`src/rtl/fp_mul_pkg.sv`:
```
// Shared types and helpers for the iterative IEEE-754 multiplier and its rounding unit.
// Widths are passed to the helper functions so that other FP blocks can reuse them.
package fp_mul_pkg;

    localparam int DEF_EXP_W = 8;
    localparam int DEF_MAN_W = 23;

    typedef enum logic [2:0] {
        RM_RNE = 3'b000,
        RM_RTZ = 3'b001,
        RM_RDN = 3'b010,
        RM_RUP = 3'b011,
        RM_RMM = 3'b100
    } rmode_e;

    typedef enum logic [1:0] {
        IDLE = 2'd0,
        CALC = 2'd1,
        RND  = 2'd2,
        DONE = 2'd3
    } state_e;

    typedef enum logic [2:0] {
        FC_ZERO = 3'd0,
        FC_SUB  = 3'd1,
        FC_NORM = 3'd2,
        FC_INF  = 3'd3,
        FC_QNAN = 3'd4,
        FC_SNAN = 3'd5
    } fp_class_e;

    function automatic int bias_of(input int exp_w);
        return (1 << (exp_w - 1)) - 1;
    endfunction

    // Canonical quiet NaN: sign 0, exponent all ones, only the fraction MSB set.
    function automatic logic [63:0] qnan_bits(input int exp_w, input int man_w);
        logic [63:0] ones;
        ones = (64'd1 << exp_w) - 64'd1;
        return (ones << man_w) | (64'd1 << (man_w - 1));
    endfunction

    function automatic fp_class_e classify(input logic exp_zero, input logic exp_ones,
                                           input logic frac_zero, input logic frac_msb);
        if (exp_zero) return frac_zero ? FC_ZERO : FC_SUB;
        if (!exp_ones) return FC_NORM;
        if (frac_zero) return FC_INF;
        return frac_msb ? FC_QNAN : FC_SNAN;
    endfunction

endpackage

```
`src/rtl/fp_mul_seq_if.sv`:
```
// Operand/result bus of the sequential multiplier.
// Both directions use valid/ready: a transfer happens on a rising edge where valid and ready are both high; the source holds its data stable until then.
interface fp_mul_seq_if #(
    parameter int W = 32
);
    logic         in_valid;
    logic         in_ready;
    logic [W-1:0] fp_X;
    logic [W-1:0] fp_Y;
    logic [2:0]   r_mode;
    logic         out_valid;
    logic         out_ready;
    logic [W-1:0] fp_Z;
    logic         ovrf;
    logic         udrf;
    logic         nv;

    modport master (
        output in_valid, fp_X, fp_Y, r_mode, out_ready,
        input  in_ready, out_valid, fp_Z, ovrf, udrf, nv
    );

    modport slave (
        input  in_valid, fp_X, fp_Y, r_mode, out_ready,
        output in_ready, out_valid, fp_Z, ovrf, udrf, nv
    );
endinterface

```
`src/rtl/fp_round.sv`:
```
// Rounding decision for FP datapaths: increment from G/R/S/L and sign, plus
// whether an overflowing result saturates to infinity or to the largest finite value.
module fp_round
    import fp_mul_pkg::*;
(
    input  logic       sign,
    input  logic       guard,
    input  logic       round_bit,
    input  logic       sticky,
    input  logic       lsb,
    input  logic [2:0] r_mode,
    output logic       inc,
    output logic       sat_inf
);

    logic inexact;

    assign inexact = guard | round_bit | sticky;

    // Unlisted encodings fall through to round-to-nearest-even.
    always_comb begin
        inc     = guard & (round_bit | sticky | lsb);
        sat_inf = 1'b1;
        case (r_mode)
            RM_RTZ: begin
                inc     = 1'b0;
                sat_inf = 1'b0;
            end
            RM_RDN: begin
                inc     = sign & inexact;
                sat_inf = sign;
            end
            RM_RUP: begin
                inc     = ~sign & inexact;
                sat_inf = ~sign;
            end
            RM_RMM: begin
                inc     = guard;
                sat_inf = 1'b1;
            end
            default: ;
        endcase
    end

endmodule

```
`src/rtl/fp_mul_seq.sv`:
```
// Iterative IEEE-754 multiplier: one multiplier bit per cycle through a shift-add
// accumulator, then a single normalise/round/pack cycle. One operation in flight.
module fp_mul_seq
    import fp_mul_pkg::*;
#(
    parameter int EXP_W = DEF_EXP_W,
    parameter int MAN_W = DEF_MAN_W
) (
    input  logic         clk,
    input  logic         rst_n,
    fp_mul_seq_if.slave  bus,
    output state_e       state_dbg
);

    localparam int SIG_W = MAN_W + 1;
    localparam int W     = 1 + EXP_W + MAN_W;
    localparam int PW    = 2 * SIG_W;
    localparam int EW    = EXP_W + 2;
    localparam int CW    = $clog2(SIG_W);
    localparam int BIAS  = bias_of(EXP_W);

    localparam logic [W-1:0]         QNAN  = W'(qnan_bits(EXP_W, MAN_W));
    localparam logic signed [EW-1:0] E_MAX = EW'((1 << EXP_W) - 1);

    state_e state, state_nx;

    logic                  sign_q;
    logic signed [EW-1:0]  e_q;
    logic [SIG_W-1:0]      mx_q;
    logic [SIG_W-1:0]      my_q;
    logic [PW-1:0]         acc_q;
    logic [2:0]            rm_q;
    logic [CW-1:0]         cnt_q;
    logic [W-1:0]          z_q;
    logic                  ovrf_q;
    logic                  udrf_q;
    logic                  nv_q;

    // Operand decode, used only in IDLE at the accepting edge.
    logic                  sx, sy, sz;
    logic [EXP_W-1:0]      ex, ey;
    logic [MAN_W-1:0]      fx, fy;
    fp_class_e             cls_x, cls_y;
    logic                  x_zero, y_zero, x_inf, y_inf, x_nan, y_nan;
    logic                  special;
    logic [W-1:0]          spec_z;
    logic                  spec_nv;
    logic signed [EW-1:0]  e_init;

    assign sx = bus.fp_X[W-1];
    assign sy = bus.fp_Y[W-1];
    assign ex = bus.fp_X[W-2:MAN_W];
    assign ey = bus.fp_Y[W-2:MAN_W];
    assign fx = bus.fp_X[MAN_W-1:0];
    assign fy = bus.fp_Y[MAN_W-1:0];
    assign sz = sx ^ sy;

    assign e_init = $signed({2'b00, ex}) + $signed({2'b00, ey}) - $signed(EW'(BIAS));

    always_comb begin
        cls_x = classify(ex == '0, &ex, fx == '0, fx[MAN_W-1]);
        cls_y = classify(ey == '0, &ey, fy == '0, fy[MAN_W-1]);
    end

    // Subnormals are flushed to zero on input, so they behave as zero everywhere below.
    assign x_zero  = (cls_x == FC_ZERO) || (cls_x == FC_SUB);
    assign y_zero  = (cls_y == FC_ZERO) || (cls_y == FC_SUB);
    assign x_inf   = (cls_x == FC_INF);
    assign y_inf   = (cls_y == FC_INF);
    assign x_nan   = (cls_x == FC_QNAN) || (cls_x == FC_SNAN);
    assign y_nan   = (cls_y == FC_QNAN) || (cls_y == FC_SNAN);
    assign special = !((cls_x == FC_NORM) && (cls_y == FC_NORM));

    always_comb begin
        spec_z  = {sz, {(W-1){1'b0}}};
        spec_nv = 1'b0;
        if (x_nan || y_nan) begin
            spec_z  = QNAN;
            spec_nv = (cls_x == FC_SNAN) || (cls_y == FC_SNAN);
        end else if ((x_zero && y_inf) || (x_inf && y_zero)) begin
            spec_z  = QNAN;
            spec_nv = 1'b1;
        end else if (x_inf || y_inf) begin
            spec_z  = {sz, {EXP_W{1'b1}}, {MAN_W{1'b0}}};
        end
    end

    // Shift-add step: add the multiplicand when the current multiplier bit is set,
    // then shift the whole accumulator right so the next bit lines up.
    logic [SIG_W:0] step_sum;
    logic [PW-1:0]  acc_nx;

    assign step_sum = {1'b0, acc_q[PW-1:SIG_W]} + (my_q[0] ? {1'b0, mx_q} : '0);
    assign acc_nx   = {step_sum, acc_q[SIG_W-1:1]};

    // Normalise, round and pack the finished product.
    logic [PW-1:0]         norm;
    logic signed [EW-1:0]  e_n, e_r;
    logic [SIG_W-1:0]      sig, sig_r;
    logic [SIG_W:0]        sig_inc;
    logic                  g_bit, r_bit, s_bit;
    logic                  inc, sat_inf;
    logic                  rnd_ovrf, rnd_udrf;
    logic [W-1:0]          rnd_z;

    assign norm  = acc_q[PW-1] ? acc_q : (acc_q << 1);
    assign e_n   = acc_q[PW-1] ? (e_q + EW'(1)) : e_q;
    assign sig   = norm[PW-1:SIG_W];
    assign g_bit = norm[SIG_W-1];
    assign r_bit = norm[SIG_W-2];
    assign s_bit = |norm[SIG_W-3:0];

    fp_round u_round (
        .sign      (sign_q),
        .guard     (g_bit),
        .round_bit (r_bit),
        .sticky    (s_bit),
        .lsb       (sig[0]),
        .r_mode    (rm_q),
        .inc       (inc),
        .sat_inf   (sat_inf)
    );

    assign sig_inc = {1'b0, sig} + {{SIG_W{1'b0}}, inc};

    always_comb begin
        if (sig_inc[SIG_W]) begin
            sig_r = sig_inc[SIG_W:1];
            e_r   = e_n + EW'(1);
        end else begin
            sig_r = sig_inc[SIG_W-1:0];
            e_r   = e_n;
        end
    end

    assign rnd_ovrf = !e_r[EW-1] && (e_r >= E_MAX);
    assign rnd_udrf = !rnd_ovrf && (e_r[EW-1] || (e_r == '0));

    always_comb begin
        if (rnd_ovrf) begin
            rnd_z = sat_inf ? {sign_q, {EXP_W{1'b1}}, {MAN_W{1'b0}}}
                            : {sign_q, {(EXP_W-1){1'b1}}, 1'b0, {MAN_W{1'b1}}};
        end else if (rnd_udrf) begin
            rnd_z = {sign_q, {(W-1){1'b0}}};
        end else begin
            rnd_z = {sign_q, e_r[EXP_W-1:0], sig_r[MAN_W-1:0]};
        end
    end

    always_ff @(posedge clk) begin
        if (!rst_n) state <= IDLE;
        else        state <= state_nx;
    end

    always_comb begin
        state_nx = state;
        case (state)
            IDLE: if (bus.in_valid) state_nx = special ? DONE : CALC;
            CALC: if (cnt_q == CW'(SIG_W - 1)) state_nx = RND;
            RND:  state_nx = DONE;
            DONE: if (bus.out_ready) state_nx = IDLE;
            default: state_nx = IDLE;
        endcase
    end

    always_comb begin
        bus.in_ready  = (state == IDLE);
        bus.out_valid = (state == DONE);
        state_dbg     = state;
    end

    always_ff @(posedge clk) begin
        if (!rst_n) begin
            sign_q <= 1'b0;
            e_q    <= '0;
            mx_q   <= '0;
            my_q   <= '0;
            acc_q  <= '0;
            rm_q   <= '0;
            cnt_q  <= '0;
            z_q    <= '0;
            ovrf_q <= 1'b0;
            udrf_q <= 1'b0;
            nv_q   <= 1'b0;
        end else begin
            case (state)
                IDLE: begin
                    if (bus.in_valid) begin
                        sign_q <= sz;
                        e_q    <= e_init;
                        mx_q   <= {1'b1, fx};
                        my_q   <= {1'b1, fy};
                        acc_q  <= '0;
                        rm_q   <= bus.r_mode;
                        cnt_q  <= '0;
                        if (special) begin
                            z_q    <= spec_z;
                            ovrf_q <= 1'b0;
                            udrf_q <= 1'b0;
                            nv_q   <= spec_nv;
                        end
                    end
                end
                CALC: begin
                    acc_q <= acc_nx;
                    my_q  <= my_q >> 1;
                    cnt_q <= cnt_q + CW'(1);
                end
                RND: begin
                    z_q    <= rnd_z;
                    ovrf_q <= rnd_ovrf;
                    udrf_q <= rnd_udrf;
                    nv_q   <= 1'b0;
                end
                default: ;
            endcase
        end
    end

    assign bus.fp_Z = z_q;
    assign bus.ovrf = ovrf_q;
    assign bus.udrf = udrf_q;
    assign bus.nv   = nv_q;

endmodule

```
`src/flat_wrapper.sv`:
```
// flat-port wrapper written by rule: the top's interface ports become plain ports
module fp_mul_seq_flat import fp_mul_pkg::*;
#(
    parameter int EXP_W = DEF_EXP_W,
    parameter int MAN_W = DEF_MAN_W
)
  (clk, rst_n, state_dbg, bus_in_valid, bus_fp_X, bus_fp_Y, bus_r_mode, bus_out_ready, bus_in_ready, bus_out_valid, bus_fp_Z, bus_ovrf, bus_udrf, bus_nv);
  fp_mul_seq_if #(.W((32))) bus_i ();
  input  logic clk;
  input  logic rst_n;
  output state_e state_dbg;
  input wire logic [$bits(bus_i.in_valid)-1:0] bus_in_valid;
  input wire logic [$bits(bus_i.fp_X)-1:0] bus_fp_X;
  input wire logic [$bits(bus_i.fp_Y)-1:0] bus_fp_Y;
  input wire logic [$bits(bus_i.r_mode)-1:0] bus_r_mode;
  input wire logic [$bits(bus_i.out_ready)-1:0] bus_out_ready;
  output wire logic [$bits(bus_i.in_ready)-1:0] bus_in_ready;
  output wire logic [$bits(bus_i.out_valid)-1:0] bus_out_valid;
  output wire logic [$bits(bus_i.fp_Z)-1:0] bus_fp_Z;
  output wire logic [$bits(bus_i.ovrf)-1:0] bus_ovrf;
  output wire logic [$bits(bus_i.udrf)-1:0] bus_udrf;
  output wire logic [$bits(bus_i.nv)-1:0] bus_nv;
  assign bus_i.in_valid = bus_in_valid;
  assign bus_i.fp_X = bus_fp_X;
  assign bus_i.fp_Y = bus_fp_Y;
  assign bus_i.r_mode = bus_r_mode;
  assign bus_i.out_ready = bus_out_ready;
  assign bus_in_ready = bus_i.in_ready;
  assign bus_out_valid = bus_i.out_valid;
  assign bus_fp_Z = bus_i.fp_Z;
  assign bus_ovrf = bus_i.ovrf;
  assign bus_udrf = bus_i.udrf;
  assign bus_nv = bus_i.nv;
  fp_mul_seq #(.EXP_W(EXP_W), .MAN_W(MAN_W)) u_core (.clk(clk), .rst_n(rst_n), .bus(bus_i), .state_dbg(state_dbg));
endmodule
```
`config.mk`:
```
export PLATFORM = ihp-sg13g2
export DESIGN_NAME = fp_mul_seq_flat
export DESIGN_NICKNAME = d
export VERILOG_FILES = /design/src/rtl/fp_mul_pkg.sv /design/src/rtl/fp_mul_seq_if.sv /design/src/rtl/fp_round.sv /design/src/rtl/fp_mul_seq.sv /design/src/flat_wrapper.sv
export SDC_FILE = /design/constraint.sdc
export NUM_CORES = 1
export LEC_CHECK = 0
export ABC_AREA = 1
export BUFFER_PORTS_ARGS = -buffer_cell sg13g2_buf_2
export CAP_MARGIN = 0
export CORE_MARGIN = 20
export CORE_UTILIZATION = 40
export CTS_BUF_LIST = sg13g2_buf_2 sg13g2_buf_4 sg13g2_buf_8
export DETAILED_ROUTE_END_ITERATION = 16
export MAX_ROUTING_LAYER = Metal4
export PLACE_DENSITY = 0.59
export SKIP_LAST_GASP = 1
export SYNTH_ARGS = -nofsm -noshare
export SYNTH_HDL_FRONTEND = slang
export SYNTH_SLANG_ARGS = --single-unit
```
`constraint.sdc`:
```
create_clock -name clk -period 4.49 [get_ports clk]
set_input_delay 0.6735 -clock clk [delete_from_list [all_inputs] [get_ports clk]]
set_output_delay 0.6735 -clock clk [all_outputs]
set_load 0.005 [all_outputs]
```
`ihp-sg13g2_excerpts/config.mk`:
```
# Excerpt of ihp-sg13g2/config.mk
# The design's config.mk overrides what is set with ?=.
export DONT_USE_CELLS += \
sg13g2_lgcp_1 \
sg13g2_sighold \
sg13g2_slgcp_1 \
sg13g2_dfrbp_2
export IO_PLACER_V ?= Metal2
export IO_PLACER_H ?= Metal3
export MIN_ROUTING_LAYER    ?= Metal2
export MAX_ROUTING_LAYER    ?= Metal5
```
`ihp-sg13g2_excerpts/tech.lef`:
```
# Excerpt of ihp-sg13g2/lef/sg13g2_tech.lef
LAYER Metal2
  TYPE ROUTING ;
  DIRECTION VERTICAL ;
  PITCH 0.48 ;
  WIDTH 0.20 ;
END Metal2
LAYER Metal3
  TYPE ROUTING ;
  DIRECTION HORIZONTAL ;
  PITCH 0.42 ;
  WIDTH 0.20 ;
END Metal3
LAYER Metal4
  TYPE ROUTING ;
  DIRECTION VERTICAL ;
  PITCH 0.48 ;
  WIDTH 0.20 ;
END Metal4
LAYER Metal5
  TYPE ROUTING ;
  DIRECTION HORIZONTAL ;
  PITCH 0.42 ;
  WIDTH 0.20 ;
END Metal5
# Excerpt of ihp-sg13g2/lef/sg13g2_stdcell.lef
SITE CoreSite
  CLASS CORE ;
  SIZE 0.48 BY 3.78 ;
END CoreSite
```
`ihp-sg13g2_excerpts/setRC.tcl`:
```
# Excerpt of ihp-sg13g2/setRC.tcl
# kohm/um and pF/um, for estimates until the routed wires are extracted.
set_layer_rc -layer Metal2 -resistance 2.53519E-03 -capacitance 1.69121E-04
set_layer_rc -layer Metal3 -resistance 1.54329E-03 -capacitance 1.82832E-04
set_layer_rc -layer Metal4 -resistance 6.31424E-04 -capacitance 1.66454E-04
set_layer_rc -layer Metal5 -resistance 6.84051E-04 -capacitance 8.57431E-05
set_wire_rc -signal -resistance 2.07259E-03 -capacitance 1.73072E-04
set_wire_rc -clock -resistance 2.48603E-03 -capacitance 1.44812E-04
```
`ihp-sg13g2_excerpts/cells.lib`:
```
/* An excerpt, not the whole library; the values are those that the flow read. It holds, for a
   selection of cell families, the type with the most total area after synthesis. Some cells of the
   worst setup path after layout are included. Some of that path's arcs have their delay table, with
   only the index points near the path's slews and loads. The other tables are samples, cut to their
   first index points. Everything else is left out. */
/* ihp-sg13g2/lib/sg13g2_stdcell_typ_1p20V_25C.lib */
library (sg13g2_stdcell_typ_1p20V_25C) {
  delay_model : table_lookup;
  capacitive_load_unit (1,pf);
  leakage_power_unit : "1pW";
  time_unit : "1ns";
  voltage_unit : "1V";
  nom_temperature : 25;
  nom_voltage : 1.2;
  operating_conditions (sg13g2_stdcell_typ_1p20V_25C) {
    process : 1;
    temperature : 25;
    voltage : 1.2;
  }
  power_lut_template (POWER_7x7ds1) {
    variable_1 : input_transition_time;
    variable_2 : total_output_net_capacitance;
  }
  lu_table_template (TIMING_DELAY_7x7ds1) {
    variable_1 : input_net_transition;
    variable_2 : total_output_net_capacitance;
  }
  power_lut_template (passive_POWER_7x1ds1) {
    variable_1 : input_transition_time;
  }
  cell (sg13g2_a21oi_1) {
    area : 9.072;
    cell_leakage_power : 114.477;
    pin (Y) {
      direction : "output";
      function : "!((A1*A2)+B1)";
    }
    pin (A1) {
      direction : "input";
      capacitance : 0.00301392;
      rise_capacitance : 0.00298592;
      fall_capacitance : 0.00304192;
    }
    pin (A2) {
      direction : "input";
      capacitance : 0.00304949;
      rise_capacitance : 0.00309582;
      fall_capacitance : 0.00300316;
    }
    pin (B1) {
      direction : "input";
      capacitance : 0.00287829;
      rise_capacitance : 0.0029488;
      fall_capacitance : 0.00280779;
    }
  }
  cell (sg13g2_a21oi_2) {
    area : 14.5152;
    pin (Y) {
      direction : "output";
      function : "!((A1*A2)+B1)";
      timing () {
        related_pin : "A1";
        timing_sense : negative_unate;
        timing_type : combinational;
        cell_rise (TIMING_DELAY_7x7ds1) {
          index_1 ("0.0186, 0.0966, 0.174");
          index_2 ("0.001, 0.0468");
          values ( \
            "0.0426892, 0.17852", \
            "0.0672979, 0.210893", \
            "0.0802396, 0.238021" \
          );
        }
      }
    }
    pin (A1) {
      direction : "input";
      capacitance : 0.00581304;
      rise_capacitance : 0.00575811;
      fall_capacitance : 0.00586796;
    }
    pin (A2) {
      direction : "input";
      capacitance : 0.00608028;
      rise_capacitance : 0.00617136;
      fall_capacitance : 0.0059892;
    }
    pin (B1) {
      direction : "input";
      capacitance : 0.00564011;
      rise_capacitance : 0.00578165;
      fall_capacitance : 0.00549856;
    }
  }
  cell (sg13g2_buf_1) {
    area : 7.2576;
    pin (X) {
      direction : "output";
      function : "A";
      timing () {
        related_pin : "A";
        timing_sense : positive_unate;
        timing_type : combinational;
        cell_rise (TIMING_DELAY_7x7ds1) {
          index_1 ("0.0966, 0.174");
          index_2 ("0.001, 0.0234, 0.039");
          values ( \
            "0.0829743, 0.149228, 0.192875", \
            "0.103788, 0.170779, 0.214343" \
          );
        }
      }
    }
    pin (A) {
      direction : "input";
      capacitance : 0.00226339;
      rise_capacitance : 0.00229273;
      fall_capacitance : 0.00223405;
    }
  }
  cell (sg13g2_dfrbpq_1) {
    area : 48.9888;
    cell_leakage_power : 510.516;
    pin (Q) {
      direction : "output";
      function : "IQ";
      timing () {
        related_pin : "CLK";
        timing_sense : non_unate;
        timing_type : rising_edge;
        cell_fall (TIMING_DELAY_7x7ds1) {
          index_1 ("0.0186, 0.0966");
          index_2 ("0.001, 0.0234");
          values ( \
            "0.154285, 0.209118", \
            "0.191894, 0.246853" \
          );
        }
      }
    }
    pin (CLK) {
      direction : "input";
      capacitance : 0.00276968;
      rise_capacitance : 0.00296935;
      fall_capacitance : 0.00253673;
      internal_power () {
        rise_power (passive_POWER_7x1ds1) {
          index_1 ("0.0186, 0.0966");
          values ( \
            "0.0110468, 0.0106605" \
          );
        }
      }
    }
    pin (D) {
      direction : "input";
      capacitance : 0.00141962;
      rise_capacitance : 0.00140953;
      fall_capacitance : 0.00142972;
    }
    pin (RESET_B) {
      direction : "input";
      capacitance : 0.00508666;
      rise_capacitance : 0.00509659;
      fall_capacitance : 0.00507838;
    }
    ff (IQ,IQN) {
      clear : "RESET_B'";
      clocked_on : "CLK";
      next_state : "D";
    }
  }
  cell (sg13g2_nand2_1) {
    area : 7.2576;
    cell_leakage_power : 81.2456;
    pin (Y) {
      direction : "output";
      function : "!(A*B)";
      internal_power () {
        related_pin : "B";
        rise_power (POWER_7x7ds1) {
          index_1 ("0.0186, 0.0966");
          index_2 ("0.001, 0.0234, 0.039");
          values ( \
            "0.00191815, 0.00206323, 0.00203896", \
            "0.00176814, 0.00192937, 0.00193448" \
          );
        }
      }
    }
    pin (A) {
      direction : "input";
      capacitance : 0.00288593;
      rise_capacitance : 0.00292764;
      fall_capacitance : 0.00284422;
    }
    pin (B) {
      direction : "input";
      capacitance : 0.00297812;
      rise_capacitance : 0.00309603;
      fall_capacitance : 0.0028602;
    }
  }
  cell (sg13g2_nand2_2) {
    area : 10.8864;
    pin (Y) {
      direction : "output";
      function : "!(A*B)";
      timing () {
        related_pin : "A";
        timing_sense : negative_unate;
        timing_type : combinational;
        cell_fall (TIMING_DELAY_7x7ds1) {
          index_1 ("0.0186, 0.0966");
          index_2 ("0.001, 0.0468");
          values ( \
            "0.027759, 0.128487", \
            "0.0486642, 0.169885" \
          );
        }
      }
    }
    pin (A) {
      direction : "input";
      capacitance : 0.00559162;
      rise_capacitance : 0.00568422;
      fall_capacitance : 0.00549903;
    }
    pin (B) {
      direction : "input";
      capacitance : 0.00571313;
      rise_capacitance : 0.00595231;
      fall_capacitance : 0.00547395;
    }
  }
  cell (sg13g2_nor2b_2) {
    area : 12.7008;
    pin (Y) {
      direction : "output";
      function : "!(A+!B_N)";
      timing () {
        related_pin : "A";
        timing_sense : negative_unate;
        timing_type : combinational;
        cell_rise (TIMING_DELAY_7x7ds1) {
          index_1 ("0.0186, 0.0966");
          index_2 ("0.001, 0.0468");
          values ( \
            "0.0307219, 0.166918", \
            "0.0513053, 0.202243" \
          );
        }
      }
    }
    pin (A) {
      direction : "input";
      capacitance : 0.00567165;
      rise_capacitance : 0.00582798;
      fall_capacitance : 0.00551533;
    }
    pin (B_N) {
      direction : "input";
      capacitance : 0.00268047;
      rise_capacitance : 0.00272502;
      fall_capacitance : 0.00263592;
    }
  }
  cell (sg13g2_o21ai_1) {
    area : 9.072;
    cell_leakage_power : 126.64;
    pin (Y) {
      direction : "output";
      function : "!((A1+A2)*B1)";
      timing () {
        related_pin : "A1";
        timing_sense : negative_unate;
        timing_type : combinational;
        cell_rise (TIMING_DELAY_7x7ds1) {
          index_1 ("0.0186, 0.0966");
          index_2 ("0.001, 0.0234, 0.039");
          values ( \
            "0.0668415, 0.223627, 0.330984", \
            "0.0953483, 0.256032, 0.363672" \
          );
        }
      }
    }
    pin (A1) {
      direction : "input";
      capacitance : 0.00337155;
      rise_capacitance : 0.00346418;
      fall_capacitance : 0.00327892;
    }
    pin (A2) {
      direction : "input";
      capacitance : 0.0033406;
      rise_capacitance : 0.00352754;
      fall_capacitance : 0.00315366;
    }
    pin (B1) {
      direction : "input";
      capacitance : 0.00320963;
      rise_capacitance : 0.00329962;
      fall_capacitance : 0.00311964;
    }
  }
}
```
The excerpt's cells in the synthesized netlist
- instances and area (cell type ; number ; area (um^2)):
    dfrbpq_1 ; 152 ; 7446.3
    nand2_1 ; 213 ; 1545.9
    a21oi_1 ; 133 ; 1206.6
    o21ai_1 ; 123 ; 1115.9
    nand2_2 ; 52 ; 566.1
    buf_1 ; 57 ; 413.7
    a21oi_2 ; 20 ; 290.3
    nor2b_2 ; 2 ; 25.4
    types not in the excerpt (26) ; 533 ; 4907.0
    total ; 1285 ; 17517.0

Worst setup path after layout, arc by arc
With extracted wires. A load is pins plus wire; the timer also models wire resistance, so a delay can differ from the table's value at that load.
- path type: register -> register
- launch clock arrival: 0.3022 ns
- arc by arc (cell type ; pins ; edges ; input wire delay (ns) ; input slew (ns) ; load capacitance (pF) ; cell delay (ns) ; arrival at the output (ns)):
    dfrbpq_1 ; CLK -> Q ; rise -> fall ; 0.0000 ; 0.0264 ; 0.0179 ; 0.1994 ; 0.5016
    buf_1 ; A -> X ; fall -> fall ; 0.0001 ; 0.0627 ; 0.0290 ; 0.1396 ; 0.6412
    o21ai_1 ; A1 -> Y ; fall -> rise ; 0.0001 ; 0.0956 ; 0.0187 ; 0.2216 ; 0.8629
    nor2_1 ; B -> Y ; rise -> fall ; 0.0001 ; 0.2129 ; 0.0031 ; 0.0684 ; 0.9314
    nand2_1 ; B -> Y ; fall -> rise ; 0.0000 ; 0.0494 ; 0.0064 ; 0.0536 ; 0.9851
    nand2_2 ; A -> Y ; rise -> fall ; 0.0000 ; 0.0434 ; 0.0058 ; 0.0457 ; 1.0308
    nand2_2 ; B -> Y ; fall -> rise ; 0.0000 ; 0.0354 ; 0.0133 ; 0.0485 ; 1.0793
    nand4_1 ; A -> Y ; rise -> fall ; 0.0001 ; 0.0415 ; 0.0166 ; 0.1910 ; 1.2703
    nor3_2 ; C -> Y ; fall -> rise ; 0.0002 ; 0.2253 ; 0.0172 ; 0.1759 ; 1.4464
    nand4_1 ; B -> Y ; rise -> fall ; 0.0001 ; 0.1617 ; 0.0097 ; 0.1876 ; 1.6341
    nor3_2 ; C -> Y ; fall -> rise ; 0.0001 ; 0.1485 ; 0.0185 ; 0.1645 ; 1.7987
    nand3_1 ; A -> Y ; rise -> fall ; 0.0002 ; 0.1588 ; 0.0230 ; 0.2424 ; 2.0414
    (+4 left out) ; -- ; -- ; -- ; -- ; -- ; -- ; --
    nand4_1 ; A -> Y ; rise -> fall ; 0.0001 ; 0.1373 ; 0.0169 ; 0.2304 ; 2.8564
    nor3_2 ; C -> Y ; fall -> rise ; 0.0002 ; 0.2214 ; 0.0084 ; 0.1285 ; 2.9851
    nand3_1 ; A -> Y ; rise -> fall ; 0.0000 ; 0.1139 ; 0.0148 ; 0.1669 ; 3.1520
    nand3_1 ; B -> Y ; fall -> rise ; 0.0001 ; 0.1524 ; 0.0074 ; 0.0946 ; 3.2468
    nand2_2 ; A -> Y ; rise -> fall ; 0.0001 ; 0.0693 ; 0.0062 ; 0.0542 ; 3.3010
    nor2b_2 ; A -> Y ; fall -> rise ; 0.0001 ; 0.0390 ; 0.0294 ; 0.1227 ; 3.4238
    buf_1 ; A -> X ; rise -> rise ; 0.0003 ; 0.1362 ; 0.0350 ; 0.1922 ; 3.6163
    buf_1 ; A -> X ; rise -> rise ; 0.0002 ; 0.1484 ; 0.0191 ; 0.1507 ; 3.7672
    nand4_1 ; B -> Y ; rise -> fall ; 0.0001 ; 0.0867 ; 0.0080 ; 0.1515 ; 3.9189
    nand2_2 ; A -> Y ; fall -> rise ; 0.0001 ; 0.1319 ; 0.0092 ; 0.0612 ; 3.9802
    nand2_2 ; A -> Y ; rise -> fall ; 0.0001 ; 0.0577 ; 0.0072 ; 0.0532 ; 4.0335
    a21oi_2 ; A1 -> Y ; fall -> rise ; 0.0001 ; 0.0561 ; 0.0016 ; 0.0565 ; 4.0900
- data arrival time: 4.0900 ns
- required time: 4.6675 ns
- path slack: 0.5775 ns

==> flow_summary.toml <==
[synthesis]
syn_area_per_cell_um2 = 13.6
synth-xor-area-share_pct = 3.31
synth_cell_types = 34
synth_simple_gate_area_share_pct = 28.8
synth_compound_area_share_pct = 17.0
synth_comb_area_leader = "simple AND/OR/NAND/NOR gates"
syn_area_um2 = 17500
synth_seq_area_share_pct = 42.5
yosys_warnings = 1
muxShareOfSynthArea_pct = 0
synth_cells = 1285
ys_ff_latch = 152

[clock_network]
cts_resized = 0
cts_hold_buf = 0
clk_pin_slew_ns = 0.03
cts.sinks = 152
cts_root_buffer = "buf_8"
numCtsBuffers = 49
htree_levels = 5
clk_latency_ns = 0.31
cts_tree = "built"
clk_path_buf_depth = 3

[cells_and_area]
drive_gt1_share_pct = 15.1
syn_to_final_growth_pct = 18.3
nets = 1688
instances_no_fill = 1623
regArea_um2 = 7450
fillers = 2671
final_common_cell = "nand2_1"
multi_input_area_um2 = 8610
layout_common_cells = "nand2_1, dfrbpq_1, tiehi, a21oi_1, inv_1"
antenna_cells = 0

[grt]
grt_overflow = 0
grtUsagemetal2_pct = 18.3
antenna_found_initial = 0
track_usage_pct = 10.3
top_usage_layer = "Metal2"
grt_pass1_wl_mm = 55.4
grt_use_metal3_pct = 12.1
globalRoutemetal4Util_pct = 0.0846
grt_pass1_vias = 9065
grt_max_degree = 17

[drt]
antenna_left = 0
routedWlPerCell_um = 21.3
vias_per_cell = 5.49
wirelength_mm = 34.6
detail_route.first_pass.iterations = 5
dr.first_iter.drc_count = 369
vias = 8908
drc = 0

[setup_path]
arrival_ns = 4.09
critPathSlowestCell = "nand3_1"
path_buf_inv = 4
crit_fanout = 8
crit_type = "register to register"
cp.required_ns = 4.67
reg2reg_depth = 27
cp.depth = 27
critPathMaxStageDelay_ns = 0.24
path_delay_family = "simple AND/OR/NAND/NOR gates"
cp-start-kind = "register"
end_kind = "register"

[sta]
rsz0062_at_grt = "no"
drv_fanout = 1
slew_headroom_pct = 83.6
worst_pin_slew_ns = 0.411
max_freq_mhz = 256
finalCriticalPeriod_ns = 3.91
setup_viol = 0
fin_crit_sh_pct = 87.1
finClkSkew_ns = 0.00711
totalNegativeSetupSlack_ns = 0
hold_viol_final = 0
drv_slew = 0

[die]
initial_core_util_pct = 41.1
chipWidth_um = 249
nWellTaps = 0
core-area_um2 = 42600
rows = 54
pin_count = 110
die_area_um2 = 62100
die_h_um = 249

[outcome]
violations = "max-fanout violations"
status = "finished with violations"

[pwr]
ir_drop_uv = 8310
p_per_area_nw_per_um2 = 198
cellLeakagePower_nw = 1440

[run]
maxCapViolations = 0

[placed_design]
gp_congestion = 0.655
dp_hpwl_mm = 28.0
numPortBuffers = 109
dp.cells = 1563

[hold_path]
hp-class = "register to register"
whs_path_depth = 1
## metrics by stage
step / hold slack, ns / cell area [um^2] / total power, mW / utilization [%] / setup slack, ns
after floorplan: 0.268 / 18600 / 2.68 / - / 1.25
after global placement: 0.281 / 19500 / 2.87 / 45.7 / 0.602
after detailed placement: 0.284 / 19500 / 2.88 / 45.7 / 0.406
after CTS: 0.292 / 20700 / 4.12 / 48.6 / 0.388
after global routing: 0.312 / 20700 / 4.29 / 48.6 / 0.0900
final: 0.287 / 20700 / 4.09 / 48.6 / 0.578
## metal layers
| metal | routed length, um | share of wire [%] | vias up |
|---|---|---|---|
| Metal5 | 0 | 0 | - |
| Metal4 | 725 | 2.1 | 0 |
| Metal3 | 15600 | 45 | 113 |
| Metal2 | 18300 | 53 | 3895 |
| Metal1 | - | - | 4900 |
## cells in the mapped netlist (all sizes together)
library cell	instances	area [um^2]
or2	1	9.07
xor2	24	348
a21oi	153	1500
xnor2	16	232
and3	2	25.4
and2	6	54.4
a21o	4	50.8
nand2	265	2110
nor2	102	748
inv	127	704
nand4	30	327
dfrbpq	152	7450
nand2b	13	118
a22oi	26	282
nand3	47	426
nor2b	49	452
tiehi	1	7.26
a221oi	2	29.0
buf	71	753
nor4	13	142
o21ai	123	1120
nand3b	17	216
nor3	41	423
## where the power goes
group / internal [mW] / switching, mW
clock network: 0.803 / 0.427
logic: 0.234 / 0.493
registers: 2.07 / 0.0642
## final timing paths
kind                          from                 end  slack (ns)
hold / removal     u_core.cnt_q[4]     u_core.cnt_q[4]        0.29
setup / recovery  u_core.acc_q[47]  u_core.bus.fp_Z[7]        0.58
hold reg to reg    u_core.cnt_q[4]     u_core.cnt_q[4]        0.29
setup reg to reg  u_core.acc_q[47]  u_core.bus.fp_Z[7]        0.58
## final cells by class
cell class | instances | area share (%)
multi-input combinational | 934 | 41.5
sequential | 152 | 35.9
timing repair buffer | 201 | 8.03
clock buffer | 49 | 5.58
tie | 152 | 5.32
inverter | 127 | 3.40
clock inverter | 8 | 0.210
## worst register-to-register path, delay by kind of cell (launching register included)
family | cells | stage delay, ns
and+or+nand+nor | 21 | 2.70
buffers and inverters | 4 | 0.59
AOI/OAI and AO/OA | 2 | 0.28
DFF | 1 | 0.20
## cell families after synthesis
logic type | after synthesis
other | 1
xor gates and xnor gates | 40
AOI/OAI and AO/OA | 308
buffers and inverters | 198
DFF | 152
and+or+nand+nor | 586
## state kept, by name, summed over array words and instances (netlist names)
register          flops
u_core.acc_q         48
u_core.bus.fp_Z      32
u_core.mx_q          24
u_core.my_q          24
u_core.e_q           10
u_core.cnt_q          5
u_core.rm_q           3
u_core.state_dbg      2
u_core.bus.nv         1
u_core.bus.ovrf       1
u_core.bus.udrf       1
u_core.sign_q         1
## timing repair
action	CTS	global route
setup buffers	0	3
setup endpoints to repair	0	14
hold endpoints to repair	0	0
(Power assumes the default switching activity.)
